--- src/rtl/pe_pkg.sv ---
// Shared constants and types for the PE register-write arbiter.
package pe_pkg;

    localparam int unsigned PE_DATA_W       = 32;
    localparam int unsigned PE_MAX_NUM_REQ  = 8;
    localparam int unsigned PE_MAX_NUM_REGS = 16;
    localparam int unsigned PE_STALL_CNT_W  = 16;

    typedef logic [PE_STALL_CNT_W-1:0] stall_cnt_t;

endpackage

--- src/rtl/pe_reg_write_arbiter_rr_arbiter.sv ---
// Combinational round-robin arbiter: one-hot grant to the first requester at or after ptr.
module rr_arbiter #(
    parameter int unsigned NUM_REQ = 4
) (
    input  logic [NUM_REQ-1:0]         req,
    input  logic [$clog2(NUM_REQ)-1:0] ptr,
    output logic [NUM_REQ-1:0]         grant
);

    localparam int unsigned PW = $clog2(NUM_REQ);

    logic          found;
    logic [PW:0]   sum;
    logic [PW-1:0] idx;

    // Walk ptr, ptr+1, ... with wrap at NUM_REQ-1, taking the first request seen.
    always_comb begin
        grant = '0;
        found = 1'b0;
        sum   = '0;
        idx   = '0;
        for (int k = 0; k < NUM_REQ; k++) begin
            sum = {1'b0, ptr} + (PW+1)'(k);
            if (sum >= (PW+1)'(NUM_REQ)) begin
                sum = sum - (PW+1)'(NUM_REQ);
            end
            idx = sum[PW-1:0];
            if (!found && req[idx]) begin
                grant[idx] = 1'b1;
                found      = 1'b1;
            end
        end
    end

endmodule

--- src/rtl/pe_reg_write_arbiter.sv ---
// Round-robin write arbiter driving one-hot register load enables and shared write data.
// Optional per-requester stall counters are built when PE_WRARB_STALL_CNT_EN is defined.
module pe_reg_write_arbiter
    import pe_pkg::*;
#(
    parameter int unsigned NUM_REQ  = 4,
    parameter int unsigned NUM_REGS = 8,
    parameter int unsigned DATA_W   = PE_DATA_W
) (
    input  logic                                 clock,
    input  logic                                 reset,
    input  logic                                 stall,
    input  logic [NUM_REQ-1:0]                   req_valid,
    input  logic [NUM_REQ*$clog2(NUM_REGS)-1:0]  req_addr,
    input  logic [NUM_REQ*DATA_W-1:0]            req_data,
    output logic [NUM_REQ-1:0]                   req_ready,
    output logic [NUM_REGS-1:0]                  reg_en,
    output logic [DATA_W-1:0]                    reg_wdata,
    output logic                                 addr_err
`ifdef PE_WRARB_STALL_CNT_EN
    ,
    output logic [NUM_REQ*PE_STALL_CNT_W-1:0]    stall_cnt
`endif
);

    localparam int unsigned AW = $clog2(NUM_REGS);
    localparam int unsigned PW = $clog2(NUM_REQ);

    if (NUM_REQ < 2 || NUM_REQ > PE_MAX_NUM_REQ) begin : g_bad_num_req
        $error("NUM_REQ out of range");
    end
    if (NUM_REGS < 2 || NUM_REGS > PE_MAX_NUM_REGS) begin : g_bad_num_regs
        $error("NUM_REGS out of range");
    end

    logic [PW-1:0]      ptr;
    logic [PW-1:0]      ptr_nxt;
    logic [NUM_REQ-1:0] req_elig;
    logic [NUM_REQ-1:0] grant;
    logic               gnt_any;
    logic [PW-1:0]      gnt_idx;
    logic [AW-1:0]      sel_addr;
    logic [DATA_W-1:0]  sel_data;
    logic               addr_ok;

    // Stall and reset both suppress eligibility so no handshake can complete.
    assign req_elig = (stall || reset) ? '0 : req_valid;

    rr_arbiter #(
        .NUM_REQ (NUM_REQ)
    ) u_rr_arbiter (
        .req   (req_elig),
        .ptr   (ptr),
        .grant (grant)
    );

    assign req_ready = grant;
    assign gnt_any   = |grant;

    // Encode the one-hot grant and select the winning address and data.
    always_comb begin
        gnt_idx  = '0;
        sel_addr = '0;
        sel_data = '0;
        for (int i = 0; i < NUM_REQ; i++) begin
            if (grant[i]) begin
                gnt_idx  = PW'(i);
                sel_addr = req_addr[i*AW +: AW];
                sel_data = req_data[i*DATA_W +: DATA_W];
            end
        end
    end

    assign addr_ok = ({1'b0, sel_addr} < (AW+1)'(NUM_REGS));
    assign ptr_nxt = (gnt_idx == PW'(NUM_REQ-1)) ? '0 : gnt_idx + 1'b1;

    always_ff @(posedge clock or posedge reset) begin
        if (reset) begin
            ptr       <= '0;
            reg_en    <= '0;
            reg_wdata <= '0;
            addr_err  <= 1'b0;
        end else begin
            reg_en   <= '0;
            addr_err <= 1'b0;
            if (gnt_any) begin
                ptr       <= ptr_nxt;
                reg_wdata <= sel_data;
                if (addr_ok) begin
                    reg_en <= NUM_REGS'(1) << sel_addr;
                end else begin
                    addr_err <= 1'b1;
                end
            end
        end
    end

`ifdef PE_WRARB_STALL_CNT_EN
    stall_cnt_t cnt_q [NUM_REQ];

    // Count cycles a requester waits while valid; saturate rather than wrap.
    always_ff @(posedge clock or posedge reset) begin
        if (reset) begin
            for (int i = 0; i < NUM_REQ; i++) begin
                cnt_q[i] <= '0;
            end
        end else begin
            for (int i = 0; i < NUM_REQ; i++) begin
                if (req_valid[i] && !req_ready[i] && (cnt_q[i] != '1)) begin
                    cnt_q[i] <= cnt_q[i] + 1'b1;
                end
            end
        end
    end

    for (genvar g = 0; g < NUM_REQ; g++) begin : g_cnt_out
        assign stall_cnt[g*PE_STALL_CNT_W +: PE_STALL_CNT_W] = cnt_q[g];
    end
`endif

endmodule

--- config.mk ---
export PLATFORM = asap7
export DESIGN_NAME = pe_reg_write_arbiter
export DESIGN_NICKNAME = d
export VERILOG_FILES = /design/src/rtl/pe_pkg.sv /design/src/rtl/pe_reg_write_arbiter_rr_arbiter.sv /design/src/rtl/pe_reg_write_arbiter.sv
export SDC_FILE = /design/constraint.sdc
export NUM_CORES = 1
export LEC_CHECK = 0
export BUFFER_PORTS_ARGS = -buffer_cell BUFx3_ASAP7_75t_R
export CAP_MARGIN = 20
export CELL_PAD_IN_SITES_DETAIL_PLACEMENT = 2
export CELL_PAD_IN_SITES_GLOBAL_PLACEMENT = 2
export CORE_MARGIN = 1
export CORE_UTILIZATION = 34
export CORNER = TC
export DETAILED_ROUTE_END_ITERATION = 8
export PLACE_DENSITY = 0.94
export SYNTH_ARGS = -nofsm -noshare
export SYNTH_HDL_FRONTEND = slang
export SYNTH_SLANG_ARGS = --single-unit
--- constraint.sdc ---
# times in ps, capacitances in fF
create_clock -name clock -period 1100 [get_ports clock]
set_input_delay 110 -clock clock [delete_from_list [all_inputs] [get_ports clock]]
set_output_delay 110 -clock clock [all_outputs]
set_load 0.5 [all_outputs]
=== After elaboration in Yosys (flattened, before gate mapping) ===
Cells that the tools add are included.

* Register bits: 42
* Bits in latches: 0
* Bits in writable memories: 0
* ROM bits: 0
* Bits of input ports: 147
* Output and inout port bits: 45
* Logic and storage cells: 81
* Memories: 0

* Add/sub/neg operators: 8
* Multiply operators: 0
* Div/mod/pow operators: 0
* Order comparisons: 12
* Equal/unequal tests: 1
* Shifts and indexed selects: 1
* Mux-type cells: 41
* Bitwise operators: 3
* Reduce and logical (&&, ||, !) cells: 12

{| class="wikitable"
|+ Operators with widths
! kind !! count
|-
| $mux W32 || 4
|-
| $mux W4 || 5
|-
| $mux W2 || 7
|-
| $lt A2 B3 Y1 const B || 4
|-
| $mux W1 || 12
|-
| $mux W3 || 4
|-
| $or A4 B4 Y4 || 3
|-
| $ge A3 B3 Y1 const B || 3
|-
| $bmux W1 S2 || 4
|-
| $demux W1 S2 || 4
|-
| $ge A2 B1 Y1 const B || 4
|-
| $mux W8 || 1
|-
| $shl A1 B3 Y8 const A || 1
|-
| $sub A2 B1 Y2 const B || 4
|-
| $logic_and A1 B1 Y1 || 7
|-
| $add A2 B2 Y3 const B || 2
|-
| $reduce_or A4 Y1 || 1
|-
| $add A2 B1 Y3 const B || 1
|-
| $ge A2 B3 Y1 const B || 1
|-
| $logic_not A1 Y1 || 3
|-
| $add A2 B1 Y2 const B || 1
|-
| $eq A2 B2 Y1 const B || 1
|-
| $logic_or A1 B1 Y1 || 1
|}

=== Longest topological paths before layout ===
Gate-level depths: netlist (run 1).

* Depth after elaboration: 20
* Gate-level depth with buffers: 12
* Depth with buffers taken out: 8

=== By module ===
From an unflattened synthesis (run 1), not the netlist that was laid out.

* Cells, all modules: 355
* Area total of the unflattened synthesis: 45.271 um^2

{| class="wikitable"
|+ By module, submodules not included
! module !! instances !! cells each !! area an instance (um^2) !! seq. area each (um^2)
|-
| pe_reg_write_arbiter || 1 || 336 || 43.215 || 15.921
|-
| rr_arbiter || 1 || 19 || 2.056 || 0.000
|}

=== Least setup slack after synthesis (run 1) ===
Ideal clock, no wire load.

* Path kind: input port to output port
* Start: input req_valid[2]
* End: output req_ready[0]
* Data arrival time: 352.2 ps
* Data required time: 990.0 ps
* Slack: 637.8 ps
* Cell stages on the path: 9
* Path buffers: 3
* Cells stage by stage: BUFx3 > NOR2x1 > AOI211x1 > AO31x2 > OR4x1 > AO21x1 > INVx2 > BUFx6f > BUFx6f

* Longest elaborated chain between the ends: 13
* Elaborated cells on any way between the ends: 25
* Classes of those cells: 16 x mux; 3 x bitwise; 6 x reduce/logical

{| class="wikitable"
|+ Ends and longest elaborated chain
! item !! RTL line !! text
|-
| from (decl) || pe_reg_write_arbiter.sv:13 || <nowiki>input logic [NUM_REQ-1:0] req_valid,</nowiki>
|-
| $mux W4 * || pe_reg_write_arbiter.sv:47 || <nowiki>assign req_elig = (stall || reset) ? '0 : req_valid;</nowiki>
|-
| $bmux W1 S2 || pe_reg_write_arbiter_rr_arbiter.sv:28 || <nowiki>if (!found && req[idx]) begin</nowiki>
|-
| $mux W1 (implied by the code) || pe_reg_write_arbiter_rr_arbiter.sv:28 ||
|-
| $mux W1 || pe_reg_write_arbiter_rr_arbiter.sv:28 ||
|-
| $logic_not A1 Y1 || pe_reg_write_arbiter_rr_arbiter.sv:28 ||
|-
| $logic_and A1 B1 Y1 || pe_reg_write_arbiter_rr_arbiter.sv:28 ||
|-
| $mux W1 || pe_reg_write_arbiter_rr_arbiter.sv:28 ||
|-
| $logic_not A1 Y1 || pe_reg_write_arbiter_rr_arbiter.sv:28 ||
|-
| $logic_and A1 B1 Y1 || pe_reg_write_arbiter_rr_arbiter.sv:28 ||
|-
| $mux W1 || pe_reg_write_arbiter_rr_arbiter.sv:28 ||
|-
| $logic_not A1 Y1 || pe_reg_write_arbiter_rr_arbiter.sv:28 ||
|-
| $logic_and A1 B1 Y1 || pe_reg_write_arbiter_rr_arbiter.sv:28 ||
|-
| $mux W4 * || pe_reg_write_arbiter_rr_arbiter.sv:28 ||
|-
| to (decl) || pe_reg_write_arbiter.sv:16 || <nowiki>output logic [NUM_REQ-1:0] req_ready,</nowiki>
|}

Mark *: on every way between the ends. The rest lies on a longest branch, timed or not. The select of a mux whose other input is x is not followed.

=== Worst setup path after layout (run 1) ===
* Start: register ptr[0]
* End: output req_ready[1]

* Longest elaborated chain between the ends: 14
* Elaborated cells on any way between the ends: 59
* Classes of those cells: 7 x add/sub; 12 x order compare; 27 x mux; 3 x bitwise; 10 x reduce/logical

{| class="wikitable"
|+ Ends and longest elaborated chain
! item !! RTL line !! text
|-
| from (decl) || pe_reg_write_arbiter.sv:36 || <nowiki>logic [PW-1:0] ptr;</nowiki>
|-
| from (signal assigned) || pe_reg_write_arbiter.sv:87 || <nowiki>ptr <= ptr_nxt;</nowiki>
|-
| branches (longest 13 deep; another with $add A2 B1 Y3) || n/a ||
|-
| $mux W4 * || pe_reg_write_arbiter_rr_arbiter.sv:28 ||
|}

Every way passes the cells marked *. The select of a mux whose other input is x is not followed.

==> impl_results.md, run 1 <==
* Largest net degree at the start of global routing at 68
* Clk sinks at 42
* Clock Skews at 2.63 ps
* Peak supply drop at 1780 uV
* Initial DRC Count at 151
* Core area at 169 sq um
* H-tree Lvls at 2
* Total CTS buffers at 5
* Synthesized area at 58.5 sq um
* Status: finished clean
* CTS Buffer Depth at 2
* Cts hold-fix bufs at 0
* # nets final at 745
* Worst Path Required at 990 ps
* Routed length on M4 at 245 microns
* Hold path depth at 3
* Cts repair resizes at 0
* First-pass GRT wire length at 2900 microns
* Setup CP Type: reg2out
* Min-Delay Path Class: in2reg
* Footprint of the multi-input gates at 34.5 sq um
* Register area share after synthesis at 0.272
* Slew HR at 0.232
* Detailed Routing Iterations Pass 1 at 4
* Worst Path Arrival at 615 ps
* Dpl hpwl at 1500 microns
* Total wire length at 1960 microns
* RSZ-0062 raised after global routing: false
* M3 wire length at 912 microns
* Skew-Pair Late Insertion Delay at 57 ps
* CTS clk-pin slew, worst paths at 25 ps
* Total design power at 525 uW
* CP max-delay cell: DFFASRHQNx1
* Crit path max fanout at 67
* Most frequent cells in the layout: BUFx3 (191), INVx1 (60), DFFASRHQNx1 (42), TIEHIx1 (42), OA31x2 (40)
* Drc violations at 0
* Max Freq at 1380 MHz
* IO Port Bufs at 190
* Most common cell after layout, fill and taps aside: BUFx3
* Area leader, netlist: DFFASRHQNx1
* Final hold violation count at 0
* Die width at 15.1 microns
* Worst slew pin tran at 246 ps
* Setup ws final at 375 ps
* Postcts setup bufs at 0
* Pwr/cell area at 6950 nW/um^2
* CTS root buf: BUFx4
* P&R area growth vs syn at 29.2%
* Leakage power at 0.0519 uW
* Largest stage delay on the critical path at 163 ps
* Routed via count at 5,437
* Layout cell share with drive strength beyond 1 at 0.476
* Synth area leaders: DFFASRHQNx1 (27%), OA31x2 (15%), OR5x1 (7.4%)
* Cell Count, Final, Fillers Out at 695
* Total track usage at 0.100
* DP Worst Slack at 435 ps
* Setup crit start kind: flop
* Antenna cells at 0
* Worst setup EP type: output pin
* Synth top area share at 0.272
* Avg Synthesized Cell Area at 0.145 sq um
* Setup TNS at 0 ps
* Syn Inst Count at 404
* Num rows at 48
* Final setup viols at 0
* Vias in the first global route at 5,181
* M2 wire length at 689 microns
* Vias/cell at 7.82
* Ys Warns at 1
* Fillers at 1,067
* Storage cell area at 15.9 sq um
* # IOs at 192
* Max_cap viols at 0
* Library cells used by synthesis at 41
* Die area at 228 sq um
* Drt wl/cell at 2.82 microns
* DRT antenna net count at 0
* Time the worst path needs with I/O delays and setup at 725 ps
* Placed insts at 687
* Gpl congestion at 0.605
* Starting Density at 0.345
* Synth Register Bits at 42
* Cell chain of the critical path: INVx3 > OR5x1 > AND5x1 > OA21x2 > AO21x2 > INVx2 > BUFx3
* CTS tree: built
* Final worst-path cycle share at 0.659
* Overflow after GRT at 0
* R2R depth at 8
* Max Slew Vio Count at 0
* Chip Height at 15.1 microns
* Worst hold slack at 90.1 ps
## per-layer routing
metal | up-vias | part of all wire | GRT usage
M1 | 1941 | - | -
M2 | 2959 | 0.35 | 0.216
M3 | 424 | 0.46 | 0.198
M4 | 111 | 0.12 | 0.0355
M5 | 2 | 0.059 | 0.0388
M6 | 0 | 0 | 0
M7 | - | 0 | 0
## critical path: cells and delay by family (launching register included)
family,cells,cell delay [ps]
buffers and inverters,3,186
flip-flops,1,163
AND/OR/NAND/NOR,2,100
AO/OA/AOI/OAI,2,67
## cells by family (layout without fill, tap and decap cells)
logic type / count (synthesis) / count (layout) / share of synthesized area
compound gates: 149 / 149 / 0.405
xor+xnor: 2 / 2 / 0.00549
other cells: 2 / 43 / 0.00150
flops: 42 / 42 / 0.272
buf+inv: 111 / 265 / 0.136
simple gates: 98 / 98 / 0.179
## synthesized netlist by cell type, drive strengths merged
master and number:
AND2 5, AND3 13, AND4 8, AND5 6, AO21 9, AO211 8
AO22 32, AO221 1, AO31 8, AO32 32, AOI21 4, AOI211 3
BUF 45, DFFASRHQN 42, INV 66, NAND2 5, NOR2 4, NOR3 2
OA21 4, OA211 6, OA31 40, OAI21 2, OR2 1, OR3 8
OR4 9, OR5 37, TIEHI 1, TIELO 1, XNOR2 1, XOR2 1
## stage by stage
stage	cell area, sq um	util
2_1_floorplan	60.3	-
3_3_place_gp	74.8	0.442
3_5_place_dp	74.8	0.442
4_1_cts	75.5	0.446
5_1_grt	75.5	0.446
6_report	75.5	0.446
## path summary, 6_finish.rpt
| check | end | start | slack (ps) |
|---|---|---|---|
| max | req_ready[1] | ptr[0]$_DFFE_PP0P_ | 375 |
| min | reg_wdata[12]$_DFFE_PP0P_ | req_data[12] | 90 |
| max reg2reg | reg_wdata[13]$_DFFE_PP0P_ | ptr[0]$_DFFE_PP0P_ | 429 |
| min reg2reg | reg_wdata[12]$_DFFE_PP0P_ | reg_wdata[12]$_DFFE_PP0P_ | 109 |
| max in group asynchronous | reg_wdata[28]$_DFFE_PP0P_ | reset | 962 |
| min in group asynchronous | reg_wdata[6]$_DFFE_PP0P_ | reset | 96 |
## cell type report
| class | instances | share of cell area |
|---|---|---|
| well taps | 96 | 0.0371 |
| tie cells | 43 | 0.0249 |
| clock buffers | 7 | 0.00869 |
| inverters | 66 | 0.0398 |
| clock inverters | 1 | 0.000965 |
| repair buffers | 191 | 0.221 |
| multi-input cells | 249 | 0.457 |
| flip-flops and latches | 42 | 0.211 |
## sequential cells by signal, summed over array words and instances (netlist names)
| register | count |
|---|---|
| reg_wdata | 32 |
| reg_en | 8 |
| ptr | 2 |
## power breakdown
group	total [uW]	internal [uW]	switching (uW)
sequential	97.6	82.4	15.1
combinational	402	197	205
clock	25.7	10.4	15.2
total	525	290	235
No activity file was read; power rests on OpenSTA's default activity.
==> inputs of run 2 (changes only) <==
Settings changed: ABC_AREA set to 1, CORE_UTILIZATION 34 to 32, PLACE_DENSITY 0.94 to 0.89.
Clock period 1100 ps to 710 ps, I/O delays scaled along.
==> impl_results.md, run 2 <==
* Ys Warns at 1 (unchanged)
* CTS Buffer Depth at 2 (unchanged)
* Routed via count at 5,233 (was 5,437)
* Detailed Routing Iterations Pass 1 at 3 (was 4)
* Max_cap viols at 0 (unchanged)
* Footprint of the multi-input gates at 41.2 sq um (was 34.5 sq um)
* Number of flip-flops in the largest register at 32 (unchanged)
* Routed length on M4 at 102 microns (was 245 microns)
* Post-synth top cells: INVx1 (194), OAI22x1 (64), NOR2x1 (61), DFFASRHQNx1 (42), NAND2x2 (33) (was INVx1 (61), DFFASRHQNx1 (42), OA31x2 (40), OR5x1 (37))
* Top FF cell, synth: DFFASRHQNx1 (unchanged)
* Largest net degree at the start of global routing at 43 (was 68)
* Worst flop-to-flop path startpoint: ptr[0]$_DFFE_PP0P_ (unchanged)
* Synth area leaders: DFFASRHQNx1 (23%), OAI22x1 (13%), NAND3x2 (13%) (was DFFASRHQNx1 (27%), OA31x2 (15%), OR5x1 (7.4%))
* # IOs at 192 (unchanged)
* P&R area growth vs syn at 29.0% (was 29.2%)
* Worst Path Required at 639 ps (was 990 ps)
* Final worst-path cycle share at 0.873
* Time the worst path needs with I/O delays and setup at 620 ps
* Fillers at 1,421 (was 1,067)
* Reg with most FFs: reg_wdata (unchanged)
* Max Slew Vio Count at 0 (unchanged)
* Vias/cell at 5.85 (was 7.82)
* Final hold violation count at 0 (unchanged)
* Avg Synthesized Cell Area at 0.123 sq um (was 0.145 sq um)
* M2 wire length at 654 microns (was 689 microns)
* Initial DRC Count at 57 (was 151)
* Worst setup EP type: output pin (unchanged)
* Total track usage at 0.0787 (was 0.100)
* Async SR Flop Fraction at 1.00 (unchanged)
* Clk sinks at 42 (unchanged)
* H-tree Lvls at 2 (unchanged)
* Gpl congestion at 0.548 (was 0.605)
* Largest registers: reg_wdata: 32 flops, reg_en: 8 flops, ptr: 2 flops (unchanged)
* Worst Path Arrival at 549 ps (was 615 ps)
* End-of-flow core utilization at 0.417 (was 0.446)
* Final setup viols at 0 (unchanged)
* Layout cell share with drive strength beyond 1 at 0.369 (was 0.476)
* Skew-Pair Late Insertion Delay at 57 ps (about the same)
* Largest stage delay on the critical path at 100 ps (was 163 ps)
* Syn Inst Count at 562 (was 404)
* Hold EP: reg_wdata[3]$_DFFE_PP0P_ (was reg_wdata[12]$_DFFE_PP0P_)
* Storage cell area at 15.9 sq um (unchanged)
* Overflow after GRT at 0 (unchanged)
* CTS clk-pin slew, worst paths at 25 ps (about the same)
* Setup CP Type: reg2out (unchanged)
* Status: finished clean (unchanged)
* First-pass GRT wire length at 2800 microns (was 2900 microns)
* Antenna cells at 0 (unchanged)
* Worst slew pin tran at 212 ps (was 246 ps)
* Min-Delay Path Class: in2reg (unchanged)
* Die width at 16.7 microns (was 15.1 microns)
* Slew HR at 0.339 (was 0.232)
* R2r endpoint: reg_wdata[15]$_DFFE_PP0P_ (was reg_wdata[13]$_DFFE_PP0P_)
* M3 wire length at 906 microns (was 912 microns)
* Drt wl/cell at 1.99 microns (was 2.82 microns)
* Clock Skews at 3.59 ps (was 2.63 ps)
* Most frequent cells in the layout: BUFx3 (196), INVx1 (193), OAI22x1 (64) (was BUFx3 (191), INVx1 (60), DFFASRHQNx1 (42), TIEHIx1 (42), OA31x2 (40))
* Cts repair resizes at 0 (unchanged)
* Dpl hpwl at 1510 microns (was 1500 microns)
* Die area at 279 sq um (was 228 sq um)
* Max Freq at 1610 MHz
* Postcts setup bufs at 0 (unchanged)
* Synthesized area at 69.3 sq um (was 58.5 sq um)
* Synth Register Bits at 42 (unchanged)
* Synth top area share at 0.230 (was 0.272)
* CP max-delay cell: DFFASRHQNx1 (unchanged)
* Chip Height at 16.7 microns (was 15.1 microns)
* Drc violations at 0 (unchanged)
* RSZ-0062 raised after global routing: false (unchanged)
* Num rows at 54 (was 48)
* CTS root buf: BUFx4 (unchanged)
* Cell chain of the critical path: INVx3 > NOR2x1 > NOR2x1 > OAI21x1 > NAND2x2 > NOR2x2 > AOI21x1 > NAND2x1 > NOR2x2 > BUFx3 > INVx1 > BUFx3 (was INVx3 > OR5x1 > AND5x1 > OA21x2 > AO21x2 > INVx2 > BUFx3)
* CTS tree: built (unchanged)
* Setup crit start kind: flop (unchanged)
* Library cells used by synthesis at 28 (was 41)
* Vias in the first global route at 5,514 (was 5,181)
* Count leader, synth: INVx1 (unchanged)
* # nets final at 932 (was 745)
* DRT antenna net count at 0 (unchanged)
* Starting Density at 0.324 (was 0.345)
* Area leader, netlist: DFFASRHQNx1 (unchanged)
* Total CTS buffers at 5 (unchanged)
* R2R Setup Slk at 140 ps (was 429 ps)
* Cts hold-fix bufs at 0 (unchanged)
* IO Port Bufs at 190 (unchanged)
* Hold path depth at 5 (was 3)
* Register area share after synthesis at 0.230 (was 0.272)
* R2R depth at 13 (was 8)
* Setup TNS at 0 ps (unchanged)
* Most common cell after layout, fill and taps aside: BUFx3 (unchanged)
* Crit path max fanout at 21 (was 67)
* Hold path start: req_data[99] (was req_data[12])
* Core area at 214 sq um (was 169 sq um)
* Total wire length at 1780 microns (was 1960 microns)
-- run 2: cell types whose count changed after synthesis, moves of 37 or more --
| cell | change |
|---|---|
| NOR2x1 | +57 |
| OR5x1 | -37 |
| OA31x2 | -40 |
| OAI22x1 | +64 |
| INVx1 | +133 |
-- run 2: layout make-up --
type | instances | area share
inverter | 199 | 0.0988
timing repair buffer | 198 | 0.196
clock buffer | 8 | 0.0108
multi-input combinational | 296 | 0.460
sequential | 42 | 0.178
tap | 108 | 0.0352
tie | 43 | 0.0210
-- run 2: how the worst max path moves through the flow --
stage / startpoint / endpoint / cells past startpoint
5_1_grt: ptr[0]$_DFFE_PP0P_ / req_ready[2] / 12
3_5_place_dp: ptr[0]$_DFFE_PP0P_ / reg_wdata[27]$_DFFE_PP0P_ / 13
4_1_cts: ptr[0]$_DFFE_PP0P_ / req_ready[2] / 12
2_1_floorplan: ptr[0]$_DFFE_PP0P_ / req_ready[1] / 11
6_report: ptr[0]$_DFFE_PP0P_ / req_ready[2] / 12
3_3_place_gp: ptr[0]$_DFFE_PP0P_ / reg_wdata[30]$_DFFE_PP0P_ / 13
-- run 2: cell families (layout without fill, tap and decap cells) --
| family | count (synthesis) | in the layout | synth area share |
|---|---|---|---|
| DFF | 42 | 42 | 0.230 |
| AOI/OAI and AO/OA | 112 | 112 | 0.216 |
| other | 2 | 43 | 0.00126 |
| buffers and inverters | 222 | 405 | 0.175 |
| and+or+nand+nor | 184 | 184 | 0.378 |
-- run 2: metal layers --
layer,up-vias,global-route usage
M7,-,0
M6,0,0
M1,2068,-
M2,2780,0.162
M3,266,0.170
M4,117,0.0173
M5,2,0.0318
-- run 2: per-stage QoR --
stage	cell area, sq um	hold WS (ps)	std cells	worst slack [ps]
after global placement	88.4	80.0	886	147
final	89.4	43.9	894	90.4
after global routing	89.4	40.6	894	62.9
after floorplan	71.1	72.5	603	280
after detailed placement	88.4	79.7	886	137
after CTS	89.4	40.7	894	88.0
-- run 2: critical path, delay by kind of cell, from the launching register on --
| family | cells | cell delay, ps |
|---|---|---|
| and+or+nand+nor | 6 | 195 |
| DFF | 1 | 100 |
| buffers and inverters | 4 | 143 |
| AOI/OAI and AO/OA | 2 | 44 |
Power of run 2 is not shown: default switching activity piles up to over one toggle a cycle in this logic, so the estimate is an artifact.
==> inputs of run 3 (changes only) <==
Settings changed: CTS_CLUSTER_SIZE set to 8, MAX_ROUTING_LAYER set to M5.
==> impl_results.md, run 3 (synthesized netlist as in run 2, its figures left out) <==
* Status: finished clean (unchanged)
* Worst setup path start: ptr[0]$_DFFE_PP0P_ (unchanged)
* Max Freq at 1610 MHz (about the same)
* Most common cell after layout, fill and taps aside: BUFx3 (unchanged)
* First-pass GRT wire length at 2840 microns (was 2800 microns)
* Hold path start: req_data[102] (was req_data[99])
* Setup crit start kind: flop (unchanged)
* Worst path top cell family by delay: simple AND/OR/NAND/NOR gates (unchanged)
* Max_cap viols at 0 (unchanged)
* Worst slew pin tran at 210 ps (was 212 ps)
* CTS tree: built (unchanged)
* Drt wl/cell at 1.99 microns (about the same)
* Worst setup EP type: output pin (unchanged)
* Largest stage delay on the critical path at 100 ps (about the same)
* Postcts setup bufs at 0 (unchanged)
* Layout cell share with drive strength beyond 1 at 0.368 (was 0.369)
* RSZ-0062 raised after global routing: false (unchanged)
* Die width at 16.7 microns (unchanged)
* CTS root buf: BUFx4 (unchanged)
* Initial DRC Count at 41 (was 57)
* Core area at 214 sq um (unchanged)
* Final worst-path cycle share at 0.874 (was 0.873)
* Skew-Pair Late Insertion Delay at 57 ps (about the same)
* P&R area growth vs syn at 28.7% (was 29.0%)
* Overflow after GRT at 0 (unchanged)
* Detailed Routing Iterations Pass 1 at 2 (was 3)
* Worst hold slack at 44.5 ps (was 43.9 ps)
* Max Slew Vio Count at 0 (unchanged)
* Worst flop-to-flop path startpoint: ptr[0]$_DFFE_PP0P_ (unchanged)
* Dpl hpwl at 1520 microns (was 1510 microns)
* Final setup viols at 0 (unchanged)
* Routed via count at 5,145 (was 5,233)
* Starting Density at 0.324 (unchanged)
* Total wire length at 1780 microns (about the same)
* Most frequent cells in the layout: BUFx3 (197), INVx1 (193), OAI22x1 (64) (was BUFx3 (196), INVx1 (193), OAI22x1 (64))
* Time the worst path needs with I/O delays and setup at 621 ps (was 620 ps)
* Total track usage at 0.104 (was 0.0787)
* Worst Path Required at 639 ps (about the same)
* Setup TNS at 0 ps (unchanged)
* CTS Buffer Depth at 2 (unchanged)
* CP max-delay cell: DFFASRHQNx1 (unchanged)
* H-tree Lvls at 2 (unchanged)
* Drc violations at 0 (unchanged)
* Setup CP Type: reg2out (unchanged)
* Vias/cell at 5.76 (was 5.85)
* Fillers at 1,448 (was 1,421)
* Reg with most FFs: reg_wdata (unchanged)
* Largest net degree at the start of global routing at 43 (unchanged)
* Min-Delay Path Class: in2reg (unchanged)
* Slew HR at 0.343 (was 0.339)
* Num rows at 54 (unchanged)
* Chip Height at 16.7 microns (unchanged)
* Final hold violation count at 0 (unchanged)
* Vias in the first global route at 5,572 (was 5,514)
* DRT antenna net count at 0 (unchanged)
* Crit path max fanout at 21 (unchanged)
* # IOs at 192 (unchanged)
* Worst Path Arrival at 550 ps (was 549 ps)
* Largest registers: reg_wdata: 32 flops, reg_en: 8 flops, ptr: 2 flops (unchanged)
* Total CTS buffers at 5 (unchanged)
* CTS clk-pin slew, worst paths at 24 ps (was 25 ps)
* Cell chain of the critical path: INVx3 > NOR2x1 > NOR2x1 > OAI21x1 > NAND2x2 > NOR2x2 > AOI21x1 > NAND2x1 > NOR2x2 > BUFx3 > INVx1 > BUFx3 (unchanged)
* Cts repair resizes at 0 (unchanged)
* IO Port Bufs at 190 (unchanged)
* Antenna cells at 0 (unchanged)
* Clk sinks at 42 (unchanged)
* # nets final at 933 (was 932)
* Cts hold-fix bufs at 0 (unchanged)
* Die area at 279 sq um (unchanged)
* Clock Skews at 3.73 ps (was 3.59 ps)
* Number of flip-flops in the largest register at 32 (unchanged)
* Gpl congestion at 0.572 (was 0.548)
* Critical path buffer and inverter count at 4 (unchanged)
## run 3: changes by cell type in the layout (fill, tap and decap cells not counted), sizes merged
cell and change:
BUF -1
## run 3: worst paths after layout
kind | endpoint | slack (ps) | depth (start not counted)
min in group asynchronous | reg_wdata[6]$_DFFE_PP0P_ | 50 | 2
worst min-delay path | reg_wdata[6]$_DFFE_PP0P_ | 45 | 5
worst min register to register | reg_wdata[3]$_DFFE_PP0P_ | 79 | 3
worst max-delay path | req_ready[2] | 89 | 12
max in group asynchronous | reg_wdata[15]$_DFFE_PP0P_ | 607 | 2
worst max register to register | reg_wdata[27]$_DFFE_PP0P_ | 128 | 13
## run 3: area by class of cell
cell class,instances,area (sq um),area share
clock buffers,6,0.685,0.00769
inverters,199,8.84,0.0991
multi-input cells,296,41.2,0.462
flip-flops and latches,42,15.9,0.179
well taps,108,3.15,0.0353
tie cells,43,1.88,0.0211
repair buffers,199,17.5,0.197
## run 3: stage by stage
stage                     instance area (sq um)  setup slack, ps  std cells   util
after floorplan                            71.1              280        603      -
after global routing                       89.2             62.3        893  0.416
after global placement                     88.5              141        887  0.413
final                                      89.2             89.3        893  0.416
after detailed placement                   88.5              130        887  0.413
after CTS                                  89.2             86.0        893  0.416
## run 3: routing by layer
| metal | wire length, microns | part of all wire | vias to the layer above | track usage |
|---|---|---|---|---|
| M1 | - | - | 2071 | - |
| M2 | 659 | 0.37 | 2722 | 0.163 |
| M3 | 914 | 0.51 | 232 | 0.174 |
| M4 | 97 | 0.054 | 120 | 0.0188 |
| M5 | 110 | 0.062 | 0 | 0.0298 |
| M6 | 0 | 0 | 0 | - |
| M7 | 0 | 0 | - | - |
## run 3: worst register-to-register path, stage by stage, from the launching register on
cell,delay (ps)
DFFASRHQNx1,100
INVx3,40
NOR2x1,33
NOR2x1,31
OAI21x1,27
NAND2x2,35
NOR2x2,27
AOI21x1,18
NAND2x1,25
NOR2x2,49
AND2x4,82
BUFx3,63
NAND3x2,20
NAND2x2,17
Power of run 3 is left out for the same reason.
